<file path="src/rtl/lfsr_arbiter.sv">
// Two-requester round-robin arbiter that hands the winner a burst of words
// from a 6-bit maximal-length LFSR, one word per cycle.
module lfsr_arbiter #(
  parameter logic [5:0] SEED = 6'b000001
) (
  input  logic       clk,
  input  logic       rst,
  input  logic [1:0] req,
  input  logic [5:0] len0,
  input  logic [5:0] len1,
  output logic [1:0] gnt,
  output logic       rnd_valid,
  output logic [5:0] rnd_data,
  output logic       rnd_id,
  output logic [1:0] done,
  output logic       busy
);

  // An all-zero LFSR would lock up, so a zero seed falls back to 1.
  localparam logic [5:0] SEED_EFF = (SEED == 6'd0) ? 6'd1 : SEED;

  localparam logic ST_IDLE  = 1'b0;
  localparam logic ST_BURST = 1'b1;

  logic       state;
  logic [5:0] lfsr;
  logic       ptr;
  logic       owner;
  logic [6:0] remaining;

  logic       winner;
  logic [5:0] win_len;
  logic       last;

  // NOTE: every always_comb output gets a default first so no latch is inferred.
  always_comb begin
    winner = ptr;
    if (req == 2'b01) winner = 1'b0;
    else if (req == 2'b10) winner = 1'b1;
    win_len = winner ? len1 : len0;
  end

  assign last = (remaining == 7'd1);

  // NOTE: sequential state uses non-blocking assignments so all registers
  // update from the same pre-edge values.
  always_ff @(posedge clk or posedge rst) begin
    if (rst) begin
      state     <= ST_IDLE;
      lfsr      <= SEED_EFF;
      ptr       <= 1'b0;
      owner     <= 1'b0;
      remaining <= 7'd0;
    end else begin
      case (state)
        ST_IDLE: begin
          if (req != 2'b00) begin
            state <= ST_BURST;
            owner <= winner;
            ptr   <= ~winner;
            // A length of zero means a full 64-word burst.
            remaining <= (win_len == 6'd0) ? 7'd64 : {1'b0, win_len};
          end
        end
        ST_BURST: begin
          lfsr      <= {lfsr[4:0], lfsr[5] ^ lfsr[4]};
          remaining <= remaining - 7'd1;
          if (last) state <= ST_IDLE;
        end
        default: state <= ST_IDLE;
      endcase
    end
  end

  assign busy      = (state == ST_BURST);
  assign rnd_valid = busy;
  assign gnt       = busy ? (owner ? 2'b10 : 2'b01) : 2'b00;
  assign done      = (busy && last) ? gnt : 2'b00;
  assign rnd_data  = lfsr;
  assign rnd_id    = owner;

endmodule

</file>
<file path="config.mk">
export PLATFORM = asap7
export DESIGN_NAME = lfsr_arbiter
export DESIGN_NICKNAME = d
export VERILOG_FILES = /design/src/rtl/lfsr_arbiter.sv
export SDC_FILE = /design/constraint.sdc
export NUM_CORES = 1
export LEC_CHECK = 0
export ABC_AREA = 1
export ABC_CLOCK_PERIOD_IN_PS = 160
export BUFFER_PORTS_ARGS = -buffer_cell BUFx2_ASAP7_75t_R
export CAP_MARGIN = 10
export CORE_MARGIN = 2
export CORE_UTILIZATION = 25
export CORNER = BC
export DETAILED_ROUTE_END_ITERATION = 12
export HOLD_SLACK_MARGIN = 5.0
export MAX_ROUTING_LAYER = M5
export PLACE_DENSITY = 0.49
export SLEW_MARGIN = 40
export SYNTH_ARGS = -nofsm -noshare
export SYNTH_HDL_FRONTEND = slang
export SYNTH_SLANG_ARGS = --single-unit
</file>
<file path="constraint.sdc">
# times in ps, capacitances in fF
create_clock -name clk -period 160 [get_ports clk]
set_input_delay 32 -clock clk [delete_from_list [all_inputs] [get_ports clk]]
set_output_delay 32 -clock clk [all_outputs]
set_load 3 [all_outputs]
</file>
### After elaboration in Yosys (flattened, before gate mapping)

Cells that the tools add are included.

* bitwise gates (word level): 3
* mux-type cells: 12
* $add $sub $neg: 1
* eq/ne operators: 4
* reduce and logical (&&, ||, !) cells: 4

Operators with widths (count)
* $mux W7: 2
* $pmux W7 S2: 1
* $eq A7 B1 Y1 const B: 1
* $sub A7 B1 Y7 const B: 1
* $logic_not A6 Y1: 1
* $mux W2: 3
* $mux W6: 1
* $mux W1: 4
* $eq A2 B1 Y1 const B: 1
* $eq A2 B2 Y1 const B: 1
* $ne A2 B2 Y1 const B: 1
* $not A1 Y1: 2
* $pmux W1 S2: 1
* $reduce_and A2 Y1: 1
* $reduce_bool A2 Y1: 1
* $logic_and A1 B1 Y1: 1
* $xor A1 B1 Y1: 1

* logic and storage cells: 29
* output and inout bits: 13
* register bits after elaboration: 16
* input port bits: 16

### Logic depth before layout (Yosys ltp)

Gate-level depths: netlist of run 1.

* depth in word-level cells: 8
* depth in mapped cells: 8
* gate-level depth less buffers: 8

### Least setup slack after synthesis of run 1

Ideal clock, no wire load.

* kind: reg2out
* start point: register state, in the netlist busy
* end point: output port done[0]
* buffers on the path: 1
* cell stages (with the launch flop): 5
* setup slack: 3.8 ps
* arrival time: 124.2 ps
* path through: DFFASRHQNx1 -> BUFx4f -> NOR2x1 -> AND3x1 -> AND3x1

* cells in the longest elaborated chain, start to end: 2
* elaborated cells on any way between the ends: 3
* those cells by class: mux (2); reduce/logical (1)

Ends and longest elaborated chain
* start: declaration: line 25 `logic state;`
* start signal: assignment: line 49 `state <= ST_IDLE;`
* start signal: assignment: line 58 `state <= ST_BURST;`
* start signal: assignment: line 68 `if (last) state <= ST_IDLE;`
* $mux W2 or $logic_and A1 B1 Y1 (tied branches): line 77, 78
* $mux W2 *: line 78 `assign done = (busy && last) ? gnt : 2'b00;`
* end: declaration: line 15 `output logic [1:0] done,`

Mark *: on every way between the ends. The rest lies on a longest branch, timed or not.

### Final worst setup path of run 1

* start point: register state, in the netlist busy
* end point: output port done[1]

The elaborated chain is that of the path after synthesis.

==> results of run 1 <==
## final cells by class
class	instances	area (um2)
Fill cell	339	38.5
Inverter	21	1.15
Tap cell	58	1.69
Tie cell	16	0.700
Multi-Input combinational cell	87	9.14
Clock buffer	4	0.394
Timing Repair Buffer	56	5.39
Sequential cell	16	6.07
## power breakdown
| group | leakage, nW | total (mW) | internal [mW] | switching (mW) |
|---|---|---|---|---|
| combinational | 13.4 | 0.545 | 0.269 | 0.276 |
| sequential | 1.78 | 0.225 | 0.193 | 0.0324 |
| clock | 0.283 | 0.103 | 0.0534 | 0.0495 |
| total | 15.5 | 0.873 | 0.515 | 0.358 |
## per-stage QoR
step / worst slack [ps] / setup TNS [ps] / cell area [um2] / hold WS [ps] / total power, mW
after floorplan: 3.81 / 0 / 17.1 / 39.5 / 0.570
after global placement: 3.00 / 0 / 22.1 / 49.2 / 0.695
after detailed placement: 1.70 / 0 / 22.1 / 50.1 / 0.697
after CTS: -27.4 / -251 / 24.5 / 14.3 / 0.875
after global routing: -30.5 / -253 / 24.5 / 14.0 / 0.910
final: -23.9 / -162 / 24.5 / 14.4 / 0.873
## cells in the mapped netlist (all sizes together), types with 2 or more instances
cell type  number  area (um2)
AND2            3       0.321
AND3            9       0.787
AO21           11       0.962
AOI21           6       0.700
BUF             3       0.262
DFFASRHQN      16        6.07
INV            21        1.12
NAND2          19        1.72
NAND3           5       0.802
NOR2           18        1.69
OAI21           9        1.05
XOR2            2       0.321
## worst max-delay path, cell delays in order, from the launching register on
cell	delay [ps]
DFFASRHQNx1	48
NOR2x1	13
AND3x2	24
AND3x1	19
BUFx3	15
## repair_timing
action / CTS / global route
gates resized for setup: 22 / 3
setup endpoints to repair: 8 / 15
pin swaps: 7 / 4
setup buffers: 12 / 1
endpoints found under the hold margin: 0 / 0
## worst max-delay path by stage
stage               slack (ps)  depth (start not counted)                       end
global route               -30                          4                   done[1]
global placement             3                          7  remaining[1]$_DFFE_PP0P_
detailed placement           2                          7  remaining[1]$_DFFE_PP0P_
finish                     -24                          4                   done[1]
floorplan                    4                          4                   done[0]
CTS                        -27                          4                   done[0]
## cells by family (layout without fill, tap and decap cells)
kind of cell           count (synthesis)  count (layout)  synth area share
XOR/XNOR                               2               2            0.0195
other                                  1              16           0.00266
flip-flops                            16              16             0.369
AO/OA/AOI/OAI                         28              28             0.182
buffers and inverters                 24              81            0.0843
AND/OR/NAND/NOR                       57              57             0.343
## state kept, by name, indices dropped and copies added (netlist names)
name and count:
busy 1, rnd_id 1, ptr 1, remaining 7, rnd_data 6
## metal layers
metal	part of all wire	vias to the layer above	GRT usage	wire length, um
M1	-	534	-	-
M2	0.40	656	0.0641	149
M3	0.46	49	0.0636	170
M4	0.12	11	0.0236	44
M5	0.024	0	0.00937	9
M6	0	0	-	0
M7	0	-	-	0
==> key figures, run 1 <==
Outcome
  – Status: finished, violations left
  – Failing checks: setup timing

Logic synthesis
  – Mapped Avg Cell Area: 0.128 um2
  – Library cells used by synthesis: 26
  – Mapped Area: roughly 16 um2
  – Sequential-to-total area share from yosys stat: 0.369
  – Top_reg_cell synth: DFFASRHQNx1
  – Mapped Cells: 128
  – Synth Warn #: 1
  – Flops & latches, synth: 16
  – Async SR Flop Fraction: 1.00

Worst setup path
  – FF-to-FF End: remaining[6]$_DFFE_PP0P_
  – CP Class: register to output pin
  – Worst Path Max Fanout: 3
  – Element type at the critical path end: output pin
  – Crit path launch: busy$_DFF_PP0_
  – R2R cell count: 10
  – Crit path DAT: 152 ps
  – CP Data Required Time: 128 ps
  – Flop2flop setup slack: -16 ps
  – Worst R2R Start: busy$_DFF_PP0_
  – Crit path launch type: register

Power and ir drop
  – Max VDD drop: 0.00531 V
  – Leak: ~15 nW
  – PD cells: 35600 nW/um2

Global route
  – Pin count of the biggest net entering global routing: 17
  – Number of global-route vias before repair: 1349
  – Global Route Usage Sum: 0.0427
  – First-pass GRT wire length: 632 um
  – Gr ovfl total: 0

STA
  – Setup repair after global routing missed its margin: true
  – Final Worst Setup Slack: -23.9 ps
  – # setup viols final: 14
  – Fmax: 5440 MHz
  – Slew Limit Fails: 0
  – Fin crit share: 1.15
  – Min Tclk post-route: roughly 180 ps
  – Final hold violations: 0
  – Worst-Margin Slew: 54.4 ps
  – Clk_skew: 2.82 ps
  – Rel. slew slack: 0.830

Floorplan
  – CORE AREA: between 60 and 70 um2
  – Starting density of the core: 0.261
  – Die width: 12.1 um
  – Die area: 147 um2
  – Boundary Pins: 29
  – Row count: 29
  – Die Y: 12.1 um

CTS
  – TritonCTS clock tree: done
  – CTS Buf Count: 3
  – Hold Buf Count CTS: 0
  – Worst-path clk slew: 22 ps
  – CTS Buffer Depth: 2
  – Sink Count: 16
  – # H-tree levels: 1
  – Clock Tree Root: BUFx2
  – Worst-skew pair later-pin latency: between 30 and 40 ps

Routing
  – WL per Instance: 1.45 um
  – Routed wire length: 373 um
  – Detailed Route Iter0 Violations: 6
  – Via density per instance: 4.84
  – Detailed-route via count: 1250
  – Drt first pass iters: 2
  – Post-route ant nets: 0
  – DRC Markers: 0

Placed design
  – Post-DP HPWL: slightly above 300 um
  – Cell total after placement: 242
  – I/O Buffers: 28
  – Final GP Congestion: 0.512

Layout
  – Layout cell share with drive strength beyond 1: 0.395
  – Final nets: 217
  – ANT cells: 0
  – Commonest non-fill, non-tap cell in the layout: BUFx2
  – Fin cells: 258
  – Area grow syn2layout: 49.3%
  – Post-layout util: 0.389
  – Commonest cells after routing, fill and taps aside: BUFx2, BUFx3, NAND2x1

Flow run
  – Max-cap check violation count: 0

Min path
  – Hold Path Class: input port to async pin
Power figures use the tool's default switching activity.
==> inputs of run 2 (changes only) <==
--- a/config.mk
+++ b/config.mk
@@ -6,14 +6,14 @@
 export NUM_CORES = 1
 export LEC_CHECK = 0
 export ABC_AREA = 1
-export ABC_CLOCK_PERIOD_IN_PS = 160
+export ABC_CLOCK_PERIOD_IN_PS = 220
 export BUFFER_PORTS_ARGS = -buffer_cell BUFx2_ASAP7_75t_R
 export CAP_MARGIN = 10
 export CORE_MARGIN = 2
 export CORE_UTILIZATION = 25
 export CORNER = BC
 export DETAILED_ROUTE_END_ITERATION = 12
-export HOLD_SLACK_MARGIN = 5.0
+export HOLD_SLACK_MARGIN = 10.0
 export MAX_ROUTING_LAYER = M5
 export PLACE_DENSITY = 0.49
 export SLEW_MARGIN = 40
==> constraint.sdc (replaced) <==
# times in ps, capacitances in fF
create_clock -name clk -period 220 [get_ports clk]
set_input_delay 44 -clock clk [delete_from_list [all_inputs] [get_ports clk]]
set_output_delay 44 -clock clk [all_outputs]
set_load 3 [all_outputs]
==> run 2 against run 1 <==
Effect of this change: the run now ends clean; clock power fell by 28%; sequential power fell by 20%; final area fell by 14%; cell count fell by 10%; non-clock buffer count fell by 27; register-to-register slack improved by 61 ps; critical path depth did not move; clock-buffer cell count did not move; worst hold slack improved by 17 ps; die area did not move; critical path type unchanged; critical endpoint is now done[0].
==> key figures, run 2 (synthesized netlist as in run 1, its figures left out) <==
STA
  – Rel. slew slack: 0.672 (-0.158)
  – Clk_skew: 2.38 ps (-0.441 ps)
  – # setup viols final: 0 (-14)
  – Worst-Margin Slew: 105 ps (+50.6 ps)
  – Final hold slack: 31.1 ps (+16.7 ps)
  – Min Tclk post-route: between 200 and 250 ps
  – Fmax: between 4000 and 5000 MHz
  – Final hold violations: 0 (unchanged)
  – Fin crit share: 0.958
  – Setup repair after global routing missed its margin: false
  – Final setup TNS: 0 ps (+162 ps)
  – Slew Limit Fails: 0 (unchanged)

Floorplan
  – Starting density of the core: 0.261 (unchanged)
  – Die area: 147 um2 (unchanged)
  – Die Y: 12.1 um (unchanged)
  – Die width: 12.1 um (unchanged)
  – CORE AREA: 63.0 um2 (unchanged)
  – Row count: 29 (unchanged)
  – Boundary Pins: 29 (unchanged)

Flow run
  – Max-cap check violation count: 0 (unchanged)

Global route
  – Global Route Usage Sum: 0.0394 (-0.00333)
  – First-pass GRT wire length: 579 um (-8.4%)
  – Number of global-route vias before repair: 1224 (-9.3%)
  – Pin count of the biggest net entering global routing: 18 (+1)
  – Gr ovfl total: 0 (unchanged)

Layout
  – Post-layout util: 0.335 (-0.0546)
  – Fillers: 341 (+0.59%)
  – Layout cell share with drive strength beyond 1: 0.272 (-0.123)
  – Final nets: 190 (-12%)
  – Commonest non-fill, non-tap cell in the layout: BUFx2
  – Commonest cells after routing, fill and taps aside: BUFx2, NAND2x1, INVx1
  – Area grow syn2layout: 28.4%
  – Max FFs per register: 7 (unchanged)
  – Top reg by flops: remaining
  – Fin cells: 231 (-10%)
  – ANT cells: 0 (unchanged)

Power and ir drop
  – Final Power: 0.530 mW (-39%)
  – Leak: 10.9 nW (-30%)
  – Comb power frac: 0.522 (-0.102)
  – PD cells: 25100 nW/um2 (-29%)
  – Seq pwr share: 0.337 (+0.079)
  – Clk network pwr share: 0.141 (+0.023)
  – Switch Pwr: 0.236 mW (-34%)
  – Net Sw Frac: 0.446 (+0.0360)
  – Max VDD drop: 0.00333 V (-37%)
  – Int Power: 0.294 mW (-43%)

Routing
  – Drt first pass iters: 2 (unchanged)
  – DRC Markers: 0 (unchanged)
  – Detailed Route Iter0 Violations: 6 (unchanged)
  – WL per Instance: 1.53 um (+5.7%)
  – Routed wire length: 353 um (-5.4%)
  – Via density per instance: 5.06 (+4.4%)
  – Detailed-route via count: 1168 (-6.6%)
  – Post-route ant nets: 0 (unchanged)

Worst setup path
  – Critical path's slowest cell: DFFASRHQNx1
  – Element type at the critical path end: output pin
  – Critical path's most frequent cell: AND3x1
  – Worst path top cell family by delay: simple AND/OR/NAND/NOR gates
  – CP Class: register to output pin
  – Crit path launch type: register
  – Worst R2R Start: busy$_DFF_PP0_
  – Critical path, cell by cell: NOR2x1, AND3x1, AND3x1, BUFx2
  – Crit path launch: remaining[0]$_DFFE_PP0P_
  – CP Data Required Time: 176 ps (+48 ps)
  – Worst Path Max Fanout: 4 (+1)
  – CP bufs+invs: 1 (unchanged)
  – Largest stage delay, worst path: 55 ps (+7 ps)
  – Crit path DAT: 167 ps (+15 ps)

Placed design
  – Post-DP HPWL: 302 um (-3.0%)
  – Cell total after placement: 227 (-6.2%)
  – Final GP Congestion: 0.504 (-1.6%)
  – I/O Buffers: 28 (unchanged)

CTS
  – Sink Count: 16 (unchanged)
  – Clock Tree Root: BUFx2
  – CTS Buf Count: 3 (unchanged)
  – Total setup buffers inserted after CTS: 0 (-12)
  – # H-tree levels: 1 (unchanged)
  – CTS Buffer Depth: 2 (unchanged)
  – TritonCTS clock tree: done
  – Worst-path clk slew: 21 ps (about the same)
  – Worst-skew pair later-pin latency: 33 ps (about the same)
  – PostCTS Resize Cnt: 0 (-100%)
  – Hold Buf Count CTS: 0 (unchanged)

Min path
  – Hold Path Class: input port to async pin

Outcome
  – Status: finished, final reports clean
run 2: cell types whose count changed in the layout (fill, tap and decap cells not counted):
cell,delta
INVx8,-1
BUFx12f,-1
NOR2x2,-3
AND3x1,+2
AND3x2,-2
BUFx2,+6
BUFx6f,-10
BUFx3,-22
INVx6,+1
NOR2x1,+3
run 2: layout make-up:
type	instances	area, um2	area share
Inverter	21	1.12	0.0532
Clock buffer	4	0.394	0.0187
Tap cell	58	1.69	0.0802
Multi-Input combinational cell	87	8.94	0.424
Sequential cell	16	6.07	0.287
Tie cell	16	0.700	0.0332
Timing Repair Buffer	29	2.19	0.104
run 2: metal layers:
| metal | track usage | wire length, um | up-vias |
|---|---|---|---|
| M1 | - | - | 480 |
| M2 | 0.0604 | 140 | 626 |
| M3 | 0.0562 | 155 | 52 |
| M4 | 0.0223 | 46 | 10 |
| M5 | 0.00992 | 11 | 0 |
| M6 | - | 0 | 0 |
| M7 | - | 0 | - |
run 2: power groups by stage:
stage,clock (mW),sequential [mW],combinational [mW]
CTS,0.0765,0.179,0.281
floorplan,0,0.175,0.240
global route,0.0788,0.182,0.293
finish,0.0745,0.179,0.277
global placement,0,0.182,0.279
detailed placement,0,0.182,0.281
run 2: path summary, 6_finish.rpt:
path | cells after the start | to | slack (ps)
min in group clk | 5 | remaining[5]$_DFFE_PP0P_ | 35
max in group asynchronous | 2 | rnd_data[0]$_DFFE_PP1P_ | 145
hold reg to reg | 1 | remaining[0]$_DFFE_PP0P_ | 46
hold / removal | 2 | rnd_data[5]$_DFFE_PP0P_ | 31
setup / recovery | 4 | done[0] | 9
setup reg to reg | 8 | remaining[6]$_DFFE_PP0P_ | 45
run 2: worst reg2reg max path, stage delays in order, from the launching register on:
cell and delay [ps]:
DFFASRHQNx1 50, BUFx6f 24, INVx6 18, NOR2x2 20, INVx3 15, NAND2x1 9
NAND2x1 11, NAND2x1 9, OAI21x1 6
run 2: metrics by stage:
step	setup WS, ps	instance area [um2]
2_1_floorplan	51.8	17.1
3_3_place_gp	47.4	20.7
3_5_place_dp	46.5	20.7
4_1_cts	7.47	21.1
5_1_grt	0.651	21.1
6_report	9.19	21.1
==> inputs of run 3 (changes only) <==
--- a/config.mk
+++ b/config.mk
@@ -7,15 +7,15 @@
 export LEC_CHECK = 0
 export ABC_AREA = 1
 export ABC_CLOCK_PERIOD_IN_PS = 220
-export BUFFER_PORTS_ARGS = -buffer_cell BUFx2_ASAP7_75t_R
 export CAP_MARGIN = 10
 export CORE_MARGIN = 2
 export CORE_UTILIZATION = 25
 export CORNER = BC
 export DETAILED_ROUTE_END_ITERATION = 12
+export DONT_BUFFER_PORTS = 1
 export HOLD_SLACK_MARGIN = 10.0
 export MAX_ROUTING_LAYER = M5
-export PLACE_DENSITY = 0.49
+export PLACE_DENSITY = 0.45
 export SLEW_MARGIN = 40
 export SYNTH_ARGS = -nofsm -noshare
 export SYNTH_HDL_FRONTEND = slang
==> run 3 against run 2 <==
Effect of this change: combinational power is 7% lower; sequential share of layout area rose by 2.7 points; global-route usage decreased by 0.24 points; clock skew is 0.38 ps higher; non-clock buffer count decreased by 25; sequential cell count is the same; clock power about the same; register-to-register slack better by 8 ps; utilization is 2.9 points lower; fmax rose by 3.4%; worst hold slack worse by 19 ps; wire length shrank 5.4%; highest routed layer unchanged.
==> key figures, run 3 (synthesized netlist as in run 1, its figures left out) <==
Layout
  – Fin cells: 206 (-11%)
  – Top reg by flops: remaining
  – Area grow syn2layout: 17.2%
  – Max FFs per register: 7 (unchanged)
  – Final nets: 165 (-13%)
  – Post-layout util: 0.306 (-0.0292)
  – Commonest non-fill, non-tap cell in the layout: NAND2x1
  – Commonest cells after routing, fill and taps aside: NAND2x1, INVx1, NOR2x1, DFFASRHQNx1, TIEHIx1
  – Layout cell share with drive strength beyond 1: 0.149 (-0.123)
  – ANT cells: 0 (unchanged)
  – Design area: 19.3 um2 (-8.7%)

STA
  – Setup repair after global routing missed its margin: false
  – # setup viols final: 0 (unchanged)
  – Final Worst Setup Slack: 16.0 ps (+6.85 ps)
  – Slew Limit Fails: 0 (unchanged)
  – Final hold violations: 0 (unchanged)
  – Final hold slack: 12.5 ps (-18.5 ps)
  – Fin crit share: 0.927 (-0.0311)
  – Worst-Margin Slew: 55.1 ps (-49.9 ps)
  – Rel. slew slack: 0.828 (+0.156)
  – Min Tclk post-route: 204 ps (-6.85 ps)
  – Final setup TNS: 0 ps (unchanged)
  – Clk_skew: 2.76 ps (+0.381 ps)
  – Fmax: 4900 MHz (+3.4%)

Floorplan
  – Row count: 29 (unchanged)
  – Boundary Pins: 29 (unchanged)
  – Starting density of the core: 0.261 (unchanged)
  – CORE AREA: 63.0 um2 (unchanged)
  – Die Y: 12.1 um (unchanged)
  – Die area: 147 um2 (unchanged)
  – Die width: 12.1 um (unchanged)

Routing
  – Drt first pass iters: 2 (unchanged)
  – M4 routed WL: 50 um (+8.7%)
  – Post-route ant nets: 0 (unchanged)
  – Routed wire length: 334 um (-5.4%)
  – WL per Instance: 1.62 um (+6.1%)
  – Routed wl M3: 136 um (-12%)
  – WL M2: 134 um (-4.3%)
  – Detailed-route via count: 1075 (-8.0%)
  – Via density per instance: 5.22 (+3.2%)
  – Detailed Route Iter0 Violations: 3 (-3)
  – DRC Markers: 0 (unchanged)

Worst setup path
  – Largest stage delay, worst path: 55 ps (about the same)
  – CP Class: register to output pin
  – R2R cell count: 7 (-1)
  – CP bufs+invs: 0 (-1)
  – Critical path's most frequent cell: AND3x1
  – FF-to-FF End: remaining[5]$_DFFE_PP0P_
  – Element type at the critical path end: output pin
  – Flop2flop setup slack: 53 ps (+8 ps)
  – Critical path, cell by cell: NOR2x1, AND3x1, AND3x1
  – Worst path top cell family by delay: simple AND/OR/NAND/NOR gates
  – Worst R2R Start: busy$_DFF_PP0_
  – Worst Path Max Fanout: 4 (unchanged)
  – CP Data Required Time: 176 ps (about the same)
  – Critical path's slowest cell: DFFASRHQNx1
  – Crit path DAT: 160 ps (-7 ps)
  – Crit path launch type: register

Power and ir drop
  – Comb power frac: 0.506 (-0.016)
  – Leak: 9.53 nW (-13%)
  – Final Power: 0.510 mW (-3.7%)
  – Int Power: 0.280 mW (-4.8%)
  – Switch Pwr: 0.231 mW (-2.4%)
  – Seq pwr share: 0.349 (+0.012)
  – PD cells: 26500 nW/um2 (+5.5%)
  – Net Sw Frac: 0.452 (+0.00601)
  – Clk network pwr share: 0.146 (+0.005)
  – Max VDD drop: 0.00352 V (+5.6%)

Placed design
  – I/O Buffers: 0 (-100%)
  – Final GP Congestion: 0.555 (+10%)
  – Pre-CTS setup slack: 44.8 ps (-1.76 ps)
  – DP Area: 18.8 um2 (-9.3%)
  – Cell total after placement: 201 (-11%)
  – Post-DP HPWL: 288 um (-4.8%)

Global route
  – First-pass GRT wire length: 536 um (-7.4%)
  – Number of global-route vias before repair: 1050 (-14%)
  – Global Route Usage Sum: 0.0370 (-0.00238)
  – Gr ovfl total: 0 (unchanged)
  – Pin count of the biggest net entering global routing: 17 (-1)

Min path
  – Hold Path Class: input port to async pin

CTS
  – Sink Count: 16 (unchanged)
  – # H-tree levels: 1 (unchanged)
  – Worst-path clk slew: 22 ps (about the same)
  – Hold Buf Count CTS: 0 (unchanged)
  – Worst-skew pair later-pin latency: 33 ps (about the same)
  – CTS Buf Count: 3 (unchanged)
  – TritonCTS clock tree: done
  – CTS Buffer Depth: 2 (unchanged)
  – Clock Tree Root: BUFx2

Outcome
  – Status: finished, final reports clean

Flow run
  – Max-cap check violation count: 0 (unchanged)
-- run 3: power by group through the flow --
stage	sequential (mW)	clock [mW]	combinational [mW]
after floorplan	0.175	0	0.240
after global placement	0.183	0	0.256
after detailed placement	0.182	0	0.258
after CTS	0.179	0.0759	0.258
after global routing	0.180	0.0778	0.273
final	0.178	0.0744	0.258
-- run 3: cell type report --
cell class	instances	area [um2]
Fill cell	314	43.7
Multi-Input combinational cell	87	8.94
Sequential cell	16	6.07
Tap cell	58	1.69
Inverter	21	1.12
Tie cell	16	0.700
Clock buffer	4	0.394
Timing Repair Buffer	4	0.350
-- run 3: worst max path at each step --
stage	from	endpoint	slack [ps]	depth (start not counted)
2_1_floorplan	busy$_DFF_PP0_	done[0]	52	4
3_3_place_gp	busy$_DFF_PP0_	done[1]	48	3
3_5_place_dp	busy$_DFF_PP0_	done[0]	45	3
4_1_cts	busy$_DFF_PP0_	done[0]	5	3
5_1_grt	remaining[0]$_DFFE_PP0P_	done[0]	9	3
6_report	remaining[0]$_DFFE_PP0P_	done[0]	16	3
-- run 3: routing by layer --
| metal | GRT usage | part of all wire |
|---|---|---|
| M2 | 0.0618 | 0.40 |
| M4 | 0.0201 | 0.15 |
| M3 | 0.0456 | 0.41 |
| M7 | - | 0 |
| M5 | 0.0141 | 0.036 |
| M6 | - | 0 |
-- run 3: what timing repair did --
| action | 4_1_cts | 5_1_grt |
|---|---|---|
| endpoints found under the setup margin | 0 | 1 |
| hold endpoints to repair | 0 | 0 |
| setup buffers | 0 | 1 |
| resized for setup | 0 | 0 |
